This run uses the ASAP7 PDK with modified .lib files. The gates' delay, capacitance and power values were changed, so the results differ from those of the original ASAP7. The other PDK files (.lef, .gds, wire RC) are unchanged.

<file path="src/rtl/param_arith_pkg.sv">
// Shared types and constants for the parameterised arithmetic blocks:
// the IDLE/RUN/DONE state encoding and the default operand width.
package param_arith_pkg;

  localparam int DEFAULT_WIDTH = 8;

  typedef enum logic [1:0] {
    IDLE = 2'd0,
    RUN  = 2'd1,
    DONE = 2'd2
  } state_e;

endpackage

</file>
<file path="src/rtl/param_mul_step.sv">
// One shift-and-add multiplication step: conditionally adds the shifted
// multiplicand into the accumulator, then advances both operand shifters.
module param_mul_step
  import param_arith_pkg::*;
#(
  parameter int WIDTH = DEFAULT_WIDTH
) (
  input  logic [2*WIDTH-1:0] i_acc,
  input  logic [2*WIDTH-1:0] i_mcand,
  input  logic [WIDTH-1:0]   i_mplier,
  output logic [2*WIDTH-1:0] o_acc,
  output logic [2*WIDTH-1:0] o_mcand,
  output logic [WIDTH-1:0]   o_mplier
);

  // The accumulator is 2*WIDTH wide, so the running sum cannot carry out.
  assign o_acc    = i_mplier[0] ? (i_acc + i_mcand) : i_acc;
  assign o_mcand  = i_mcand << 1;
  assign o_mplier = i_mplier >> 1;

endmodule

</file>
<file path="src/rtl/param_seq_multiplier.sv">
// Sequential shift-and-add unsigned multiplier (WIDTH >= 2) with valid/ready
// operand and result ports. Define PARAM_SEQ_MUL_EARLY_TERM_EN to finish as
// soon as the remaining multiplier bits are all zero.
module param_seq_multiplier
  import param_arith_pkg::*;
#(
  parameter int WIDTH = DEFAULT_WIDTH
) (
  input  logic               clk,
  input  logic               rst_n,
  input  logic               in_valid,
  output logic               in_ready,
  input  logic [WIDTH-1:0]   multiplicand,
  input  logic [WIDTH-1:0]   multiplier,
  output logic               out_valid,
  input  logic               out_ready,
  output logic [2*WIDTH-1:0] product,
  output logic               busy,
  output state_e             dbg_state
);

  // Handshakes: a transfer happens on a rising edge where valid and ready
  // are both high; in_ready is high only in IDLE, out_valid only in DONE,
  // and product is meaningful only while out_valid is high.

  localparam int CW = $clog2(WIDTH);
  localparam logic [CW-1:0] LAST_STEP = CW'(WIDTH - 1);

  state_e r_state, w_state_next;

  logic [2*WIDTH-1:0] r_acc;
  logic [2*WIDTH-1:0] r_mcand;
  logic [2*WIDTH-1:0] r_product;
  logic [WIDTH-1:0]   r_mplier;
  logic [CW-1:0]      r_cnt;

  logic [2*WIDTH-1:0] w_acc_step;
  logic [2*WIDTH-1:0] w_mcand_step;
  logic [WIDTH-1:0]   w_mplier_step;
  logic               w_accept;
  logic               w_release;
  logic               w_last;

  param_mul_step #(.WIDTH(WIDTH)) u_step (
    .i_acc    (r_acc),
    .i_mcand  (r_mcand),
    .i_mplier (r_mplier),
    .o_acc    (w_acc_step),
    .o_mcand  (w_mcand_step),
    .o_mplier (w_mplier_step)
  );

  assign w_accept  = in_valid && in_ready;
  assign w_release = out_valid && out_ready;

`ifdef PARAM_SEQ_MUL_EARLY_TERM_EN
  assign w_last = (w_mplier_step == '0) || (r_cnt == LAST_STEP);
`else
  assign w_last = (r_cnt == LAST_STEP);
`endif

  always_comb begin
    w_state_next = r_state;
    in_ready     = 1'b0;
    out_valid    = 1'b0;
    busy         = 1'b0;
    case (r_state)
      IDLE: begin
        in_ready = 1'b1;
        if (w_accept) w_state_next = RUN;
      end
      RUN: begin
        busy = 1'b1;
        if (w_last) w_state_next = DONE;
      end
      DONE: begin
        busy      = 1'b1;
        out_valid = 1'b1;
        if (w_release) w_state_next = IDLE;
      end
      default: w_state_next = IDLE;
    endcase
  end

  always_ff @(posedge clk or negedge rst_n) begin
    if (!rst_n) r_state <= IDLE;
    else        r_state <= w_state_next;
  end

  // r_product is loaded only when the final step completes, so it holds the
  // previous result through IDLE and RUN and partial sums are never shown.
  always_ff @(posedge clk or negedge rst_n) begin
    if (!rst_n) begin
      r_acc     <= '0;
      r_mcand   <= '0;
      r_mplier  <= '0;
      r_cnt     <= '0;
      r_product <= '0;
    end else if (w_accept) begin
      r_acc    <= '0;
      r_mcand  <= {{WIDTH{1'b0}}, multiplicand};
      r_mplier <= multiplier;
      r_cnt    <= '0;
    end else if (r_state == RUN) begin
      r_acc    <= w_acc_step;
      r_mcand  <= w_mcand_step;
      r_mplier <= w_mplier_step;
      r_cnt    <= r_cnt + CW'(1);
      if (w_last) r_product <= w_acc_step;
    end
  end

  assign product   = r_product;
  assign dbg_state = r_state;

endmodule

</file>
<file path="config.mk">
export PLATFORM = asap7
export DESIGN_NAME = param_seq_multiplier
export DESIGN_NICKNAME = d
export VERILOG_FILES = /design/src/rtl/param_arith_pkg.sv /design/src/rtl/param_mul_step.sv /design/src/rtl/param_seq_multiplier.sv
export SDC_FILE = /design/constraint.sdc
export NUM_CORES = 1
export LEC_CHECK = 0
export ABC_AREA = 1
export CORE_ASPECT_RATIO = 1.1
export CORE_MARGIN = 1
export CORE_UTILIZATION = 33
export CORNER = TC
export DETAILED_ROUTE_END_ITERATION = 7
export DONT_BUFFER_PORTS = 1
export GPL_TIMING_DRIVEN = 0
export PLACE_DENSITY_LB_ADDON = 0.1
export SETUP_SLACK_MARGIN = 20.0
export SYNTH_ARGS = -nofsm -noshare
export SYNTH_HDL_FRONTEND = slang
export SYNTH_SLANG_ARGS = --single-unit
export TC_NLDM_LIB_FILES = /design/modified/asap7sc7p5t_AO_RVT_TT_nldm_211120.lib /design/modified/asap7sc7p5t_INVBUF_RVT_TT_nldm_220122.lib /design/modified/asap7sc7p5t_OA_RVT_TT_nldm_211120.lib /design/modified/asap7sc7p5t_SIMPLE_RVT_TT_nldm_211120.lib /design/modified/asap7sc7p5t_SEQ_RVT_TT_nldm_220123.lib
</file>
<file path="constraint.sdc">
# times in ps, capacitances in fF
create_clock -name clk -period 375 [get_ports clk]
set_input_delay 18.75 -clock clk [delete_from_list [all_inputs] [get_ports clk]]
set_output_delay 18.75 -clock clk [all_outputs]
set_load 0.5 [all_outputs]
</file>
<file path="asap7_excerpts/config.mk">
# From asap7/config.mk (excerpt)
# A value set with ?= is a default, which the design's own settings replace.
export DONT_USE_CELLS          = *x1p*_ASAP7* *xp*_ASAP7*
export DONT_USE_CELLS          += SDF* ICG*
export IO_PLACER_H             ?= M4
export IO_PLACER_V             ?= M5
export PLACE_DENSITY ?= 0.60
export MIN_ROUTING_LAYER       ?= M2
export MIN_CLK_ROUTING_LAYER   ?= M4
export MAX_ROUTING_LAYER       ?= M7
</file>
<file path="asap7_excerpts/tech.lef">
# From asap7/lef/asap7_tech_1x_201209.lef (excerpt)
LAYER M2
  TYPE ROUTING ;
  DIRECTION HORIZONTAL ;
  WIDTH 0.018 ;
  PITCH 0.045 0.036 ;
END M2
LAYER M3
  TYPE ROUTING ;
  DIRECTION VERTICAL ;
  PITCH 0.036 ;
  WIDTH 0.018 ;
END M3
LAYER M4
  TYPE ROUTING ;
  DIRECTION HORIZONTAL ;
  PITCH 0.048 ;
  WIDTH 0.024 ;
END M4
LAYER M5
  TYPE ROUTING ;
  DIRECTION VERTICAL ;
  PITCH 0.048 ;
  WIDTH 0.024 ;
END M5
LAYER M6
  TYPE ROUTING ;
  DIRECTION HORIZONTAL ;
  PITCH 0.064 ;
  WIDTH 0.032 ;
END M6
LAYER M7
  TYPE ROUTING ;
  DIRECTION VERTICAL ;
  PITCH 0.064 ;
  WIDTH 0.032 ;
  TYPE ROUTING ;
  DIRECTION VERTICAL ;
END M7
# From asap7/lef/asap7sc7p5t_28_R_1x_220121a.lef (excerpt)
SITE asap7sc7p5t
  CLASS CORE ;
  SIZE 0.054 BY 0.270 ;
END asap7sc7p5t
</file>
<file path="asap7_excerpts/setRC.tcl">
# From asap7/setRC.tcl (excerpt)
# kohm/um and fF/um, for estimates until the routed wires are extracted.
set_layer_rc -layer M2 -resistance 4.62311E-02 -capacitance 1.84542E-01
set_layer_rc -layer M3 -resistance 3.63251E-02 -capacitance 1.53955E-01
set_layer_rc -layer M4 -resistance 2.03083E-02 -capacitance 1.89434E-01
set_layer_rc -layer M5 -resistance 1.93005E-02 -capacitance 1.71593E-01
set_layer_rc -layer M6 -resistance 1.18619E-02 -capacitance 1.76146E-01
set_layer_rc -layer M7 -resistance 1.25311E-02 -capacitance 1.47030E-01
set_wire_rc -signal -resistance 3.23151E-02 -capacitance 1.73323E-01
set_wire_rc -clock -resistance 5.13971E-02 -capacitance 1.44549E-01
</file>
<file path="asap7_excerpts/modified/cells.lib">
/* Modified .lib (not the original ASAP7 values) */
/* An excerpt, not the whole library; the values are the modified ones that the flow read. Cells:
   for some kinds of gate, the type with the most total area after synthesis (run 1). Some cells of
   the worst setup path after synthesis (run 1) are included. Some of that path's arcs have their
   delay table, with only the index points near the path's slews and loads. Of an arc's conditions,
   only those that set its delay on the path are kept. The other tables are samples, cut to their
   first index points. All files have the units and conditions of the first. Everything else is left
   out. */
/* /design/modified/asap7sc7p5t_AO_RVT_TT_nldm_211120.lib (modified) */
library (asap7sc7p5t_AO_RVT_TT_nldm_211120) {
  delay_model : table_lookup;
  capacitive_load_unit (1,ff);
  leakage_power_unit : "1pW";
  time_unit : "1ps";
  voltage_unit : "1V";
  nom_voltage : 0.7;
  lu_table_template (delay_template_7x7_x1) {
    variable_1 : input_net_transition;
    variable_2 : total_output_net_capacitance;
  }
  cell (AO21x1_ASAP7_75t_R) {
    area : 0.08748;
    pin (Y) {
      direction : output;
      function : "(A1 * A2) + (B)";
      max_capacitance : 46.08;
      timing () {
        related_pin : "A1";
        timing_sense : positive_unate;
        timing_type : combinational;
        cell_rise (delay_template_7x7_x1) {
          index_1 ("10, 20, 40");
          index_2 ("0.72, 1.44, 2.88");
          values ( \
            "18.4851, 21.8855, 28.0618", \
            "20.6007, 24.0048, 30.1936", \
            "23.9039, 27.3662, 33.6607" \
          );
        }
      }
    }
    pin (A1) {
      direction : input;
      capacitance : 0.489302;
    }
    pin (A2) {
      direction : input;
      capacitance : 0.501618;
    }
    pin (B) {
      direction : input;
      capacitance : 0.502249;
    }
  }
  cell (AO32x1_ASAP7_75t_R) {
    area : 0.11664;
    leakage_power () {
      value : 63.0424;
    }
    pin (Y) {
      direction : output;
      function : "(A1 * A2 * A3) + (B1 * B2)";
      max_capacitance : 46.08;
    }
    pin (A1) {
      direction : input;
      capacitance : 0.442111;
    }
    pin (A2) {
      direction : input;
      capacitance : 0.366847;
    }
    pin (A3) {
      direction : input;
      capacitance : 0.409488;
    }
    pin (B1) {
      direction : input;
      capacitance : 0.389885;
    }
    pin (B2) {
      direction : input;
      capacitance : 0.352997;
    }
  }
}
/* /design/modified/asap7sc7p5t_INVBUF_RVT_TT_nldm_220122.lib (modified) */
library (asap7sc7p5t_INVBUF_RVT_TT_nldm_211120) {
  lu_table_template (delay_template_7x7_x1) {
    variable_1 : input_net_transition;
    variable_2 : total_output_net_capacitance;
  }
  cell (BUFx2_ASAP7_75t_R) {
    area : 0.0729;
    leakage_power () {
      value : 156.89;
    }
    pin (Y) {
      direction : output;
      function : "A";
      max_capacitance : 92.16;
      timing () {
        related_pin : "A";
        timing_sense : positive_unate;
        timing_type : combinational;
        cell_rise (delay_template_7x7_x1) {
          index_1 ("5, 10, 20");
          index_2 ("1.44, 2.88, 5.76");
          values ( \
            "23.4806, 28.0777, 36.3619", \
            "25.9453, 30.4459, 38.8818", \
            "30.4245, 34.9556, 43.2031" \
          );
        }
      }
    }
    pin (A) {
      direction : input;
      capacitance : 0.534279;
    }
  }
  cell (INVx1_ASAP7_75t_R) {
    area : 0.04374;
    leakage_power () {
      value : 42.4618;
    }
    pin (Y) {
      direction : output;
      function : "!A";
      max_capacitance : 46.08;
      timing () {
        related_pin : "A";
        timing_sense : negative_unate;
        timing_type : combinational;
        cell_rise (delay_template_7x7_x1) {
          index_1 ("20, 40, 80");
          index_2 ("1.44, 2.88, 5.76");
          values ( \
            "21.0707, 29.2071, 44.7914", \
            "28.5641, 38.9658, 55.1474", \
            "38.8102, 53.4622, 74.961" \
          );
        }
      }
    }
    pin (A) {
      direction : input;
      capacitance : 0.489743;
    }
  }
}
/* /design/modified/asap7sc7p5t_OA_RVT_TT_nldm_211120.lib (modified) */
library (asap7sc7p5t_OA_RVT_TT_nldm_211120) {
  lu_table_template (delay_template_7x7_x1) {
    variable_1 : input_net_transition;
    variable_2 : total_output_net_capacitance;
  }
  power_lut_template (power_template_7x7_x1) {
    variable_1 : input_transition_time;
    variable_2 : total_output_net_capacitance;
  }
  cell (OA21x2_ASAP7_75t_R) {
    area : 0.10206;
    pin (Y) {
      direction : output;
      function : "(A1 * B) + (A2 * B)";
      max_capacitance : 92.16;
      timing () {
        related_pin : "A1";
        timing_sense : positive_unate;
        timing_type : combinational;
        cell_fall (delay_template_7x7_x1) {
          index_1 ("5, 10");
          index_2 ("1.44, 2.88");
          values ( \
            "20.2802, 23.2438", \
            "21.3493, 24.3046" \
          );
        }
      }
    }
    pin (A1) {
      direction : input;
      capacitance : 0.4382;
    }
    pin (A2) {
      direction : input;
      capacitance : 0.462064;
    }
    pin (B) {
      direction : input;
      capacitance : 0.452397;
    }
  }
  cell (OAI21x1_ASAP7_75t_R) {
    area : 0.11664;
    leakage_power () {
      value : 123.275;
    }
    pin (Y) {
      direction : output;
      function : "(!A1 * !A2) + (!B)";
      max_capacitance : 46.08;
      internal_power () {
        related_pin : "B";
        when : "(!A1 * A2)";
        rise_power (power_template_7x7_x1) {
          index_1 ("5, 10");
          index_2 ("0.72, 1.44");
          values ( \
            "0.391018, 0.395218", \
            "0.379629, 0.387235" \
          );
        }
      }
    }
    pin (A1) {
      direction : input;
      capacitance : 0.878796;
    }
    pin (A2) {
      direction : input;
      capacitance : 0.752473;
    }
    pin (B) {
      direction : input;
      capacitance : 0.988045;
    }
  }
}
/* /design/modified/asap7sc7p5t_SIMPLE_RVT_TT_nldm_211120.lib (modified) */
library (asap7sc7p5t_SIMPLE_RVT_TT_nldm_211120) {
  lu_table_template (delay_template_7x7_x1) {
    variable_1 : input_net_transition;
    variable_2 : total_output_net_capacitance;
  }
  power_lut_template (power_template_7x7_x1) {
    variable_1 : input_transition_time;
    variable_2 : total_output_net_capacitance;
  }
  cell (AND3x4_ASAP7_75t_R) {
    area : 0.20412;
    leakage_power () {
      value : 228.617;
    }
    pin (Y) {
      direction : output;
      function : "(A * B * C)";
      max_capacitance : 184.32;
      timing () {
        related_pin : "A";
        timing_sense : positive_unate;
        timing_type : combinational;
        cell_rise (delay_template_7x7_x1) {
          index_1 ("5, 10, 20");
          index_2 ("2.88, 5.76, 11.52");
          values ( \
            "27.0683, 31.5909, 39.1097", \
            "28.6717, 33.0242, 40.531", \
            "31.7663, 36.2648, 43.7605" \
          );
        }
      }
    }
    pin (A) {
      direction : input;
      capacitance : 0.835725;
    }
    pin (B) {
      direction : input;
      capacitance : 0.800388;
    }
    pin (C) {
      direction : input;
      capacitance : 0.827224;
    }
  }
  cell (FAx1_ASAP7_75t_R) {
    area : 0.20412;
    leakage_power () {
      value : 140.045;
    }
    pin (CON) {
      direction : output;
      function : "(!A * !B) + (!A * !CI) + (!B * !CI)";
      max_capacitance : 46.08;
      timing () {
        related_pin : "B";
        timing_sense : negative_unate;
        timing_type : combinational;
        when : "(A * !CI)";
        cell_fall (delay_template_7x7_x1) {
          index_1 ("40, 80");
          index_2 ("0.72, 1.44");
          values ( \
            "30.8484, 36.6411", \
            "40.1555, 47.931" \
          );
        }
      }
    }
    pin (SN) {
      direction : output;
      function : "(A * B * !CI) + (A * !B * CI) + (!A * B * CI) + (!A * !B * !CI)";
      max_capacitance : 46.08;
    }
    pin (A) {
      direction : input;
      capacitance : 1.80869;
    }
    pin (B) {
      direction : input;
      capacitance : 1.97674;
    }
    pin (CI) {
      direction : input;
      capacitance : 1.47952;
    }
  }
  cell (NAND2x1_ASAP7_75t_R) {
    area : 0.08748;
    leakage_power () {
      value : 103.096;
    }
    pin (Y) {
      direction : output;
      function : "(!A) + (!B)";
      max_capacitance : 46.08;
      timing () {
        related_pin : "A";
        timing_sense : negative_unate;
        timing_type : combinational;
        cell_fall (delay_template_7x7_x1) {
          index_1 ("10, 20, 40, 80");
          index_2 ("1.44, 2.88, 5.76");
          values ( \
            "10.6124, 14.6548, 22.6532", \
            "12.7467, 17.0601, 25.089", \
            "15.8198, 20.8619, 29.7571", \
            "19.8975, 26.3502, 37.0339" \
          );
        }
      }
    }
    pin (A) {
      direction : input;
      capacitance : 0.762441;
    }
    pin (B) {
      direction : input;
      capacitance : 0.762555;
    }
  }
  cell (NOR2x1_ASAP7_75t_R) {
    area : 0.08748;
    leakage_power () {
      value : 86.9866;
    }
    pin (Y) {
      direction : output;
      function : "(!A * !B)";
      max_capacitance : 46.08;
      timing () {
        related_pin : "A";
        timing_sense : negative_unate;
        timing_type : combinational;
        cell_rise (delay_template_7x7_x1) {
          index_1 ("5, 10, 20");
          index_2 ("0.72, 1.44");
          values ( \
            "8.16661, 10.6354", \
            "9.48967, 11.9779", \
            "11.5903, 14.3591" \
          );
        }
      }
      internal_power () {
        related_pin : "B";
        rise_power (power_template_7x7_x1) {
          index_1 ("5, 10, 20");
          index_2 ("0.72, 1.44");
          values ( \
            "0.19843, 0.202319", \
            "0.192139, 0.198123", \
            "0.18782, 0.191008" \
          );
        }
      }
    }
    pin (A) {
      direction : input;
      capacitance : 0.901224;
    }
    pin (B) {
      direction : input;
      capacitance : 0.915462;
    }
  }
  cell (OR3x1_ASAP7_75t_R) {
    area : 0.08748;
    leakage_power () {
      value : 70.1384;
    }
    pin (Y) {
      direction : output;
      function : "(A) + (B) + (C)";
      max_capacitance : 46.08;
      timing () {
        related_pin : "A";
        timing_sense : positive_unate;
        timing_type : combinational;
        cell_rise (delay_template_7x7_x1) {
          index_1 ("5, 10");
          index_2 ("0.72, 1.44, 2.88");
          values ( \
            "10.9099, 13.4193, 18.1882", \
            "12.2839, 14.7886, 19.565" \
          );
        }
      }
    }
    pin (A) {
      direction : input;
      capacitance : 0.65066;
    }
    pin (B) {
      direction : input;
      capacitance : 0.608368;
    }
    pin (C) {
      direction : input;
      capacitance : 0.608683;
    }
  }
  cell (TIEHIx1_ASAP7_75t_R) {
    area : 0.04374;
    leakage_power () {
      value : 0.903138;
    }
    pin (H) {
      direction : output;
      function : "1";
    }
  }
  cell (XNOR2x2_ASAP7_75t_R) {
    area : 0.16038;
    pin (Y) {
      direction : output;
      function : "(A * B) + (!A * !B)";
      max_capacitance : 92.16;
      timing () {
        related_pin : "B";
        timing_sense : negative_unate;
        timing_type : combinational;
        when : "!A";
        cell_fall (delay_template_7x7_x1) {
          index_1 ("5, 10, 20, 40");
          index_2 ("1.44, 2.88");
          values ( \
            "29.6927, 32.8719", \
            "30.9834, 34.1332", \
            "33.2672, 36.4382", \
            "36.6808, 39.8476" \
          );
        }
      }
    }
    pin (A) {
      direction : input;
      capacitance : 0.719765;
    }
    pin (B) {
      direction : input;
      capacitance : 0.695858;
    }
  }
  cell (XOR2x2_ASAP7_75t_R) {
    area : 0.16038;
    leakage_power () {
      value : 131.612;
    }
    pin (Y) {
      direction : output;
      function : "(A * !B) + (!A * B)";
      max_capacitance : 92.16;
    }
    pin (A) {
      direction : input;
      capacitance : 0.681419;
    }
    pin (B) {
      direction : input;
      capacitance : 0.719303;
    }
  }
}
/* /design/modified/asap7sc7p5t_SEQ_RVT_TT_nldm_220123.lib (modified) */
library (asap7sc7p5t_SEQ_RVT_TT_nldm_220123) {
  lu_table_template (delay_template_7x7) {
    variable_1 : input_net_transition;
    variable_2 : total_output_net_capacitance;
  }
  power_lut_template (passive_power_template_7x1) {
    variable_1 : input_transition_time;
  }
  cell (DFFASRHQNx1_ASAP7_75t_R) {
    area : 0.37908;
    leakage_power () {
      value : 245.272;
    }
    pin (QN) {
      direction : output;
      function : "IQN";
      max_capacitance : 46.08;
      timing () {
        related_pin : "CLK";
        timing_sense : non_unate;
        timing_type : rising_edge;
        cell_fall (delay_template_7x7) {
          index_1 ("5, 10");
          index_2 ("0.72, 1.44");
          values ( \
            "68.5344, 76.1542", \
            "70.7764, 78.4138" \
          );
        }
      }
    }
    pin (CLK) {
      direction : input;
      capacitance : 0.495302;
      internal_power () {
        when : "(!D * !RESETN * !SETN * !QN)";
        rise_power (passive_power_template_7x1) {
          index_1 ("5, 10");
          values ( \
            "0.395181, 0.39088" \
          );
        }
      }
    }
    pin (D) {
      direction : input;
      capacitance : 0.600997;
    }
    pin (RESETN) {
      direction : input;
      capacitance : 0.791575;
    }
    pin (SETN) {
      direction : input;
      capacitance : 1.15501;
    }
    ff (IQN,IQNN) {
      clear : "!SETN";
      clocked_on : "CLK";
      next_state : "!D";
      preset : "!RESETN";
    }
  }
}
</file>
Results with the modified .lib:
* Yosys cells after proc, flatten, opt, wreduce, memory -nomap -nowiden *
Cells that the tools add are included.

word-level totals
  flip-flop bits (word level) = 61
  input port bits = 20
  output and inout bits = 21
  logic and storage cells = 38

operators by class
  add/subtract/negate cells = 2
  eq/ne operators = 6
  multiplexer cells = 16
  bitwise logic cells = 1
  reduce and logical (&&, ||, !) cells = 7

operators with widths
  kind                 number
  $mux 16              5
  $add 16x16->16       1
  $mux 8               2
  $mux 2               3
  $mux 3               2
  $ne 2x2->1 const B   3
  $pmux 2 s3           1
  $reduce_and 3->1     2
  $add 3x1->3 const B  1
  $eq 3x3->1 const B   1
  $mux 1               3
  $eq 2x1->1 const B   1
  $eq 2x2->1 const B   1
  $logic_and 1x1->1    2
  $logic_not 2->1      1
  $reduce_bool 2->1    1
  $reduce_or 2->1      1
  $not 1->1            1

* Logic depth before layout (Yosys ltp) *
Gate-level depths: netlist (run 1).

  word-level depth = 5
  gate-level depth with buffers = 11
  mapped depth without buffers = 11

* Cells and area by module *
A second synthesis (run 1) with hierarchy kept.

second synthesis, totals
  cell total of the unflattened synthesis = 595
  area, all modules = 73.498 um^2

by module, submodules not included
  module                times used  cells each  area each (um^2)  sequential area each (um^2)
  param_seq_multiplier  1           351         48.668            23.124
  param_mul_step        1           244         24.830            0.000

* Worst setup path after synthesis (run 1) *
Ideal clock, no wire load.

  path type = reg-to-reg
  start point = register r_mcand[1]
  end point = register r_acc[8]
  library setup time = 33.3 ps
  data arrival time = 290.5 ps
  required time = 341.7 ps
  slack = 51.2 ps
  stages on the path, launching flop included = 10
  path buffers = 0
  clock period less this slack = 323.8 ps
  path through = DFFASRHQNx1 > INVx1 > FAx1 > INVx1 > NAND2x1 > OAI21x1 > AO21x1 > XNOR2x2 > OA21x2 > OAI21x1

on the way
  word-level cells in the longest chain between the ends = 4

RTL lines
  what                    RTL line                     RTL
  from (decl)             param_seq_multiplier.sv:32   logic [2*WIDTH-1:0] r_mcand;
  from (signal assigned)  param_seq_multiplier.sv:101  r_mcand <= {{WIDTH{1'b0}}, multiplicand};
  from (signal assigned)  param_seq_multiplier.sv:106  r_mcand <= w_mcand_step;
  $add 16x16->16          param_mul_step.sv:17         assign o_acc = i_mplier[0] ? (i_acc + i_mcand) : i_acc;
  $mux 16                 param_mul_step.sv:17
  $mux 16                 param_seq_multiplier.sv:104  end else if (r_state == RUN) begin
  $mux 16                 param_seq_multiplier.sv:99   end else if (w_accept) begin
  to (signal assigned)    param_seq_multiplier.sv:105  r_acc <= w_acc_step;
  to (decl)               param_seq_multiplier.sv:31   logic [2*WIDTH-1:0] r_acc;

Every way passes these cells. The select of a mux whose other input is x is not followed.
A chain may end at the register's enable or synchronous reset.

* Worst setup path after layout (run 1) *
  start point = register r_state[0] (netlist: dbg_state[0])
  end point = register r_mcand[0]

on the way
  word-level cells in the longest chain between the ends = 4
  elaborated cells on any way between the ends = 6
  classes of those cells = 1 x eq/ne; 2 x mux; 3 x reduce/logical

RTL lines
  what                                          RTL line                    RTL
  from (decl)                                   param_seq_multiplier.sv:29  state_e r_state, w_state_next;
  from (signal assigned)                        param_seq_multiplier.sv:87  else r_state <= w_state_next;
  $logic_not 2->1                               param_seq_multiplier.sv:67  case (r_state)
  $mux 1                                        param_seq_multiplier.sv:67
  $logic_and 1x1->1                             param_seq_multiplier.sv:53  assign w_accept = in_valid && in_ready;
  $mux 16 or $reduce_bool 2->1 (tied branches)  -

Several ways; a longest one is shown, not always the timed one.

* The excerpt's cells in the synthesized netlist (run 1) *
cells by type
  cell                           number  area of all instances (um^2)
  DFFASRHQNx1                    61      23.124
  OAI21x1                        46      5.365
  NOR2x1                         60      5.249
  NAND2x1                        51      4.461
  XOR2x2                         24      3.849
  INVx1                          55      2.406
  AO32x1                         17      1.983
  BUFx2                          27      1.968
  AO21x1                         18      1.575
  XNOR2x2                        9       1.443
  OA21x2                         6       0.612
  OR3x1                          6       0.525
  AND3x4                         1       0.204
  FAx1                           1       0.204
  TIEHIx1                        1       0.044
  types not in the excerpt (13)  51      6.386
  all cells                      434     59.399

* Cell delays on the worst setup path before layout (run 1) *
Ideal clock, no wire load.

launch
  path type = reg-to-reg
  launch clock arrival = 0.0 ps

arc by arc
  cell         timing arc  transitions   input slew (ps)  load capacitance (fF)  arc delay (ps)  arrival at the output (ps)
  DFFASRHQNx1  CLK to QN   rise to fall  0.0              1.39                   73.4            73.4
  INVx1        A to Y      fall to rise  35.8             3.73                   41.7            115.0
  FAx1         B to CON    rise to fall  54.6             0.49                   32.2            147.2
  INVx1        A to Y      fall to rise  34.5             1.63                   27.8            175.0
  NAND2x1      A to Y      rise to fall  32.2             2.43                   17.9            192.9
  OAI21x1      A2 to Y     fall to rise  20.4             2.11                   16.9            209.8
  AO21x1       A1 to Y     rise to rise  22.9             0.70                   21.0            230.8
  XNOR2x2      B to Y      rise to fall  11.4             0.44                   29.1            259.9
  OA21x2       A1 to Y     fall to fall  7.5              1.50                   20.9            280.8
  OAI21x1      A2 to Y     fall to rise  10.5             0.60                   9.6             290.5

end of the path
  data arrival time = 290.5 ps
  required time = 341.7 ps
  slack = 51.2 ps

Results with the modified .lib:
==> flow_metrics.env, run 1 <==
export IMPL_syn_cell_area_um2=59.4
export IMPL_synth_cell_types=28
export IMPL_max_stage_delay_ps=101
export IMPL_crit_fanout=10
export IMPL_drtPass1Iterations=4
export IMPL_yosysSeqAreaShare=0.389
export IMPL_post_drt_wl_per_cell_um=1.86
export IMPL_timing_rr_start="dbg_state[0]"
export IMPL_place_gp_congestion=0.526
export IMPL_avgSynthCellArea_um2=0.137
export IMPL_whs_ps=9.49
export IMPL_cts_tree="done"
export IMPL_min_path_type="input pin to async pin"
export IMPL_grt_overflow=0
export IMPL_crit_buf_inv=4
export IMPL_cp_arrival_ps=410
export IMPL_core_um2=175
export IMPL_critPathCaptureType="register"
export IMPL_multi_input_area_um2=30.5
export IMPL_skew_ps=6.95
export IMPL_design_area_um2=71.6
export IMPL_cts_sinks=61
export IMPL_num_rows=51
export IMPL_vdd_drop_max_uv=4720
export IMPL_ff2ff_setup_slack_ps=37
export IMPL_synth_top_area_share=0.389
export IMPL_grt_usage=0.0674
export IMPL_powerDensity_nw_per_um2=21600
export IMPL_synth_main_ff_cell="DFFASRHQNx1"
export IMPL_dieWidth_um=14.8
export IMPL_drv_cap=0
export IMPL_synthToLayoutAreaGrowth_pct=20.5
export IMPL_drive_gt1_frac=0.283
export IMPL_max_freq_mhz=2960
export IMPL_worstSetupPathType="register to register"
export IMPL_ant_nets=0
export IMPL_vias=4107
export IMPL_drc=0
export IMPL_synth_cells=434
export IMPL_drtIter0Drc=97
export IMPL_clock_latency_ps=91
export IMPL_crit_chain="AND3x4 -> NOR2x2 -> BUFx3 -> AO32x1 -> BUFx2 -> BUFx2 -> BUFx2"
export IMPL_root_buffer="BUFx4"
export IMPL_die_h_um=16.1
export IMPL_relSlewSlack=0.587
export IMPL_cp_common_cell="BUFx2"
export IMPL_rsz0062_at_grt="true"
export IMPL_path_clk_slew_ps=31
export IMPL_cp_slowest_cell="DFFASRHQNx1"
export IMPL_cp_required_ps=447
export IMPL_synth_most_common_cell="DFFASRHQNx1"
export IMPL_cp_top_family="buffers and inverters"
export IMPL_async_flop_share=1.00
export IMPL_portBuffers=0
export IMPL_via_per_inst=6.12
export IMPL_dp_cells=596
export IMPL_r2r_end="r_mcand[0]"
export IMPL_synthTopCellsByArea="DFFASRHQNx1 (39%), OAI21x1 (9.0%), NOR2x1 (8.8%)"
export IMPL_cts_made_buffers=9
export IMPL_n_fill_cell=908
export IMPL_drv_slew=0
export IMPL_start_util=0.338
export IMPL_fin_setup_tns_ps=0
export IMPL_h_tree_depth=3
export IMPL_final_cells=671
export IMPL_tightest_slew_ps=132
export IMPL_leakage_nw=42.6
export IMPL_routed_wl_um=1250
export IMPL_diodes=0
export IMPL_finalHoldViolations=0
export IMPL_period_needed_ps=338
export IMPL_dieArea_um2=238
export IMPL_dp_hpwl_um=914
export IMPL_grt_max_degree=62
export IMPL_place_area_um2=65.0
export IMPL_synth_common_cells="DFFASRHQNx1 (61), NOR2x1 (60), INVx1 (55)"
export IMPL_nets=585
export IMPL_cts_buffer_depth=2
export IMPL_startpoint_type="register"
export IMPL_run_status="completed"
export IMPL_grt_pass1_vias=3904
export IMPL_finalCritPeriodShare=0.902
export IMPL_finalSetupViolCount=0
export IMPL_power_w=0.00155
export IMPL_synth_top_area_cell="DFFASRHQNx1"
export IMPL_num_io_pins=41
export IMPL_grt_pass1_wl_um=1970
export IMPL_seq_area_um2=23.1
export IMPL_ys_warn_count=1
export IMPL_ys_ff_latch=61
export IMPL_worstRegToRegCells=7
## logic make-up (layout without fill, tap and decap cells)
| kind of cell | count (synthesis) | in the layout | share of synthesized area |
|---|---|---|---|
| other | 1 | 61 | 0.000736 |
| AO/OA/AOI/OAI | 117 | 117 | 0.228 |
| AND/OR/NAND/NOR | 126 | 126 | 0.193 |
| flip-flops | 61 | 61 | 0.389 |
| XOR/XNOR | 33 | 33 | 0.0891 |
| adder cells (fa/ha/maj) | 1 | 1 | 0.00344 |
| buffers and inverters | 95 | 170 | 0.0962 |
## where the power goes
| group | switching [W] | internal, W | leakage, nW |
|---|---|---|---|
| registers | 0.0000823 | 0.000432 | 8.36 |
| clock network | 0.0000773 | 0.0000879 | 2.70 |
| logic | 0.000404 | 0.000464 | 31.6 |
## per-stage QoR
stage / setup WS [ps] / util
global placement: 26.7 / 0.370
detailed placement: 20.6 / 0.370
global route: 19.1 / 0.408
floorplan: 51.2 / -
CTS: 24.3 / 0.406
finish: 36.7 / 0.408
## tightest hold or removal path: stages
cell and delay, ps:
BUFx2 18, BUFx2 23, BUFx8 29, BUFx8 61
## sequential cells by signal, summed over array words and instances (netlist names)
register	flops
r_cnt	3
r_mcand	16
dbg_state	2
r_acc	16
r_mplier	8
product	16
## layout make-up
type,count,area share
Buffer,36,0.0430
Tap cell,102,0.0416
Sequential cell,61,0.323
Timing Repair Buffer,59,0.0634
Inverter,59,0.0385
Clock inverter,3,0.00285
Clock buffer,13,0.0238
Tie cell,61,0.0373
Multi-Input combinational cell,277,0.426
## how the worst max path moves through the flow
stage | startpoint | to | slack [ps] | cells after the start
5_1_grt | dbg_state[0] | busy | 19 | 4
3_3_place_gp | r_mcand[1] | r_acc[8] | 27 | 9
4_1_cts | dbg_state[0] | busy | 24 | 4
2_1_floorplan | r_mcand[1] | r_acc[8] | 51 | 9
3_5_place_dp | r_mcand[1] | r_acc[8] | 21 | 9
6_report | dbg_state[0] | r_mcand[0] | 37 | 7
## repair_timing
action	CTS	global route
setup endpoints to repair	1	15
setup buffers	0	2
hold buffers	57	0
hold endpoints to repair	78	0
## metal layers
| metal | global-route usage | vias to the layer above | wire (um) |
|---|---|---|---|
| M4 | 0.0212 | 34 | 88 |
| M2 | 0.155 | 2325 | 506 |
| M1 | - | 1595 | - |
| M3 | 0.133 | 153 | 620 |
| M5 | 0.0208 | 0 | 33 |
| M6 | 0 | 0 | 0 |
| M7 | 0 | - | 0 |
## layout by cell type (no fill, tap or decap), drive strengths merged
cell,synthesis,routed
AOI21,11,11
XOR2,24,24
AO22,2,2
INV,59,62
TIEHI,1,61
OAI21,46,46
OA21,6,6
OR3,6,6
OR2,2,2
FA,1,1
NOR2,63,63
OAI22,8,8
AO32,17,17
AO21,18,18
XNOR2,9,9
AND3,2,2
NAND2,51,51
NAND3,2,2
AO221,9,9
BUF,36,108
DFFASRHQN,61,61
(Power assumes the default switching activity.)
==> inputs of run 2 (changes only) <==
==> constraint.sdc (replaced) <==
# times in ps, capacitances in fF
create_clock -name clk -period 375 [get_ports clk]
set_input_delay 0 -clock clk [delete_from_list [all_inputs] [get_ports clk]]
set_output_delay 0 -clock clk [all_outputs]
set_load 0.5 [all_outputs]
Results with the modified .lib:
==> flow_metrics.env, run 2 (synthesized netlist as in run 1, its figures left out) <==
export IMPL_routed_wl_um=1270
export IMPL_finalHoldViolations=0
export IMPL_place_gp_congestion=0.526
export IMPL_mostFrequentLayoutCell="BUFx2"
export IMPL_max_stage_delay_ps=104
export IMPL_powerDensity_nw_per_um2=21200
export IMPL_cts_sinks=61
export IMPL_grt_pass1_wl_um=1980
export IMPL_run_status="completed"
export IMPL_die_h_um=16.1
export IMPL_dieArea_um2=238
export IMPL_cp_slowest_cell="DFFASRHQNx1"
export IMPL_core_um2=175
export IMPL_finalSetupViolCount=0
export IMPL_dp_hpwl_um=914
export IMPL_root_buffer="BUFx4"
export IMPL_finalCritPeriodShare=0.903
export IMPL_leakage_nw=44.0
export IMPL_path_clk_slew_ps=32
export IMPL_route_m4_wl_um=81
export IMPL_skew_ps=6.88
export IMPL_fin_setup_tns_ps=0
export IMPL_cp_common_cell="BUFx2"
export IMPL_drc=0
export IMPL_grt_pass1_vias=3965
export IMPL_cts_tree="done"
export IMPL_crit_fanout=10
export IMPL_min_path_type="input pin to register"
export IMPL_vdd_drop_max_uv=4500
export IMPL_timing_rr_start="dbg_state[1]"
export IMPL_num_io_pins=41
export IMPL_num_rows=51
export IMPL_dr_wl_m3_um=636
export IMPL_setup_worst_path_start="dbg_state[1]"
export IMPL_start_util=0.338
export IMPL_drv_slew=0
export IMPL_min_delay_start="multiplier[0]"
export IMPL_drtPass1Iterations=3
export IMPL_cts_made_buffers=9
export IMPL_grt_usage=0.0677
export IMPL_mostFrequentLayoutCells="BUFx2 (99), DFFASRHQNx1 (61), TIEHIx1 (61)"
export IMPL_dieWidth_um=14.8
export IMPL_period_needed_ps=339
export IMPL_routed_top_layer="M5"
export IMPL_diodes=0
export IMPL_m2_length_um=513
export IMPL_critPathCaptureType="register"
export IMPL_post_drt_wl_per_cell_um=1.84
export IMPL_relSlewSlack=0.592
export IMPL_dp_cells=596
export IMPL_worstSetupPathType="register to register"
export IMPL_drv_cap=0
export IMPL_drtIter0Drc=87
export IMPL_max_freq_mhz=2950
export IMPL_drive_gt1_frac=0.306
export IMPL_vias=4169
export IMPL_clock_latency_ps=91
export IMPL_cp_required_ps=461
export IMPL_tightest_slew_ps=131
export IMPL_grt_overflow=0
export IMPL_final_cells=690
export IMPL_ant_nets=0
export IMPL_cts_buffer_depth=2
export IMPL_via_per_inst=6.04
export IMPL_crit_chain="INVx4 -> NOR2x2 -> INVx2 -> BUFx6f -> NOR2x1 -> AO221x1 -> BUFx2 -> BUFx2 -> BUFx2"
export IMPL_synthToLayoutAreaGrowth_pct=22.8
export IMPL_portBuffers=0
export IMPL_startpoint_type="register"
export IMPL_nets=604
export IMPL_cp_arrival_ps=424
export IMPL_grt_max_degree=62
export IMPL_h_tree_depth=3
export IMPL_rsz0062_at_grt="false"
==> run 2: stage by stage <==
stage	setup WS, ps	cell area (um^2)	hold slack, ps	power (W)	utilization
after floorplan	51.2	62.0	-27.7	0.00123	-
after detailed placement	20.6	65.0	-26.2	0.00132	0.370
after global placement	26.7	65.0	-26.2	0.00131	0.370
final	36.3	72.9	6.56	0.00155	0.416
after global routing	21.1	72.9	1.09	0.00161	0.416
after CTS	27.1	72.4	0.870	0.00155	0.413
==> run 2: repair_timing <==
item                                    in CTS  in global routing
setup buffers                                0                  2
endpoints found under the setup margin       1                 14
hold buffers                                73                  3
hold endpoints to repair                    92                  3
==> run 2: final cells by class <==
type	count	area, um^2
fill	901	103
buffer	36	3.05
sequential	61	23.1
inverter	59	2.76
clock buffer	13	1.71
clock inverter	3	0.204
tap	102	2.97
multi-input combinational	277	30.5
tie	61	2.67
timing repair buffer	78	5.92
==> run 2: final timing paths <==
kind / end / slack, ps / depth (start not counted)
max: r_mplier[3] / 36 / 9
min reg2reg: r_mcand[15] / 68 / 1
max in group asynchronous: r_mplier[6] / 312 / 5
min in group asynchronous: product[14] / 13 / 5
max reg2reg: r_mplier[3] / 36 / 9
min: r_mplier[0] / 7 / 5
==> run 2: power breakdown <==
group	total (W)	internal [W]	switching (W)	leakage (nW)
clock	0.000165	0.0000879	0.0000771	2.70
combinational	0.000867	0.000462	0.000405	32.9
sequential	0.000515	0.000432	0.0000824	8.36
total	0.00155	0.000982	0.000564	44.0
==> run 2: critical path, delay by kind of cell (launching register included) <==
kind,cells,cell delay (ps)
buf+inv,6,166
flops,1,104
compound gates,1,32
simple gates,2,29
==> run 2: routing by layer <==
| metal | up-vias | GRT usage |
|---|---|---|
| M5 | 0 | 0.0222 |
| M3 | 161 | 0.134 |
| M7 | - | 0 |
| M1 | 1633 | - |
| M4 | 29 | 0.0200 |
| M6 | 0 | 0 |
| M2 | 2346 | 0.155 |
==> inputs of run 3 (changes only) <==
HOLD_SLACK_MARGIN = 15.0   (was not set)
Results with the modified .lib:
==> flow_metrics.env, run 3 (synthesized netlist as in run 1, its figures left out) <==
export IMPL_run_status="completed"
export IMPL_clock_latency_ps=91
export IMPL_worstSetupPathType="register to register"
export IMPL_powerDensity_nw_per_um2=21000
export IMPL_cts_buffer_depth=2
export IMPL_finalHoldViolations=0
export IMPL_m2_length_um=514
export IMPL_max_freq_mhz=2950
export IMPL_dr_wl_m3_um=636
export IMPL_drive_gt1_frac=0.312
export IMPL_portBuffers=0
export IMPL_dieArea_um2=238
export IMPL_num_io_pins=41
export IMPL_drc=0
export IMPL_seq_area_um2=23.1
export IMPL_multi_input_area_um2=30.5
export IMPL_drtPass1Iterations=4
export IMPL_power_w=0.00154
export IMPL_die_h_um=16.1
export IMPL_rsz0062_at_grt="false"
export IMPL_drv_cap=0
export IMPL_dp_hpwl_um=914
export IMPL_post_route_util=0.417
export IMPL_cp_required_ps=447
export IMPL_finalCritPeriodShare=0.903
export IMPL_dieWidth_um=14.8
export IMPL_grt_max_degree=62
export IMPL_place_gp_congestion=0.526
export IMPL_worstRegToRegCells=7
export IMPL_startpoint_type="register"
export IMPL_path_clk_slew_ps=31
export IMPL_skew_ps=6.72
export IMPL_leakage_nw=44.3
export IMPL_ant_nets=0
export IMPL_grt_pass1_wl_um=1980
export IMPL_cts_tree="done"
export IMPL_mostFrequentLayoutCells="BUFx2 (104), DFFASRHQNx1 (61), TIEHIx1 (61)"
export IMPL_tightest_slew_ps=132
export IMPL_ff2ff_setup_slack_ps=36
export IMPL_grt_pass1_vias=3968
export IMPL_vias=4186
export IMPL_routed_wl_um=1260
export IMPL_r2r_end="r_mcand[0]"
export IMPL_core_um2=175
export IMPL_crit_path_end="r_mcand[0]"
export IMPL_crit_fanout=10
export IMPL_start_util=0.338
export IMPL_root_buffer="BUFx4"
export IMPL_mostFrequentLayoutCell="BUFx2"
export IMPL_min_path_type="input pin to register"
export IMPL_setup_worst_path_start="dbg_state[0]"
export IMPL_via_per_inst=6.02
export IMPL_vdd_drop_max_uv=4420
export IMPL_finalSetupViolCount=0
export IMPL_synthToLayoutAreaGrowth_pct=23.3
export IMPL_fin_setup_tns_ps=0
export IMPL_cts_made_buffers=9
export IMPL_h_tree_depth=3
export IMPL_cts_sinks=61
export IMPL_route_m4_wl_um=81
export IMPL_n_fill_cell=897
export IMPL_diodes=0
export IMPL_nets=609
export IMPL_grt_usage=0.0677
export IMPL_critPathCaptureType="register"
export IMPL_timing_rr_start="dbg_state[0]"
export IMPL_drtIter0Drc=86
export IMPL_num_rows=51
export IMPL_period_needed_ps=339
export IMPL_relSlewSlack=0.588
export IMPL_drv_slew=0
export IMPL_post_drt_wl_per_cell_um=1.82
export IMPL_grt_overflow=0
export IMPL_cp_arrival_ps=410
[run 3: cell count changes in the layout (fill, tap and decap cells not counted)]
cell / change
BUFx2: +5
BUFx4f: +1
BUFx6f: -1
[run 3: worst min path at each step]
stage	from	slack, ps	depth (start not counted)	end
floorplan	rst_n	-28	0	dbg_state[0]
global placement	rst_n	-26	0	product[15]
detailed placement	rst_n	-26	0	product[14]
CTS	multiplicand[4]	18	6	r_mcand[4]
global route	multiplicand[6]	16	6	r_mcand[6]
finish	multiplicand[4]	22	6	r_mcand[4]
[run 3: cell type report]
type / instances / share of cell area
Sequential cell: 61 / 0.316
Clock inverter: 3 / 0.00279
Tap cell: 102 / 0.0406
Tie cell: 61 / 0.0364
Buffer: 36 / 0.0412
Multi-Input combinational cell: 277 / 0.417
Clock buffer: 13 / 0.0233
Inverter: 59 / 0.0376
Timing Repair Buffer: 83 / 0.0858
[run 3: timing repair]
| item | in CTS | in global routing |
|---|---|---|
| endpoints found under the hold margin | 96 | 0 |
| endpoints found under the setup margin | 1 | 11 |
| pin swaps | 0 | 0 |
| setup buffers | 0 | 2 |
| hold buffers | 81 | 0 |
[run 3: where the power goes]
group | switching [W] | internal [W]
combinational | 0.000403 | 0.000455
sequential | 0.0000825 | 0.000432
clock | 0.0000771 | 0.0000879
total | 0.000563 | 0.000975
[run 3: through the flow]
step | std cells | worst slack [ps] | area (um^2) | hold slack [ps]
floorplan | 494 | 51.2 | 62.0 | -27.7
global route | 695 | 21.1 | 73.2 | 16.3
global placement | 596 | 26.7 | 65.0 | -26.2
finish | 695 | 36.3 | 73.2 | 21.9
detailed placement | 596 | 20.6 | 65.0 | -26.2
CTS | 693 | 27.1 | 73.0 | 17.8
[run 3: metal layers]
layer  global-route usage  share of wire  vias up
M1                      -              -     1643
M3                  0.134           0.50      156
M5                 0.0207          0.024        0
M4                 0.0199          0.064       30
M6                      0              0        0
M2                  0.156           0.41     2357
M7                      0              0        -
[run 3: worst max-delay path, stage by stage, from the launching register on]
cell,delay [ps]
DFFASRHQNx1,101
AND3x4,50
NOR2x2,22
BUFx3,43
AO32x1,29
BUFx2,25
BUFx2,23
BUFx2,24
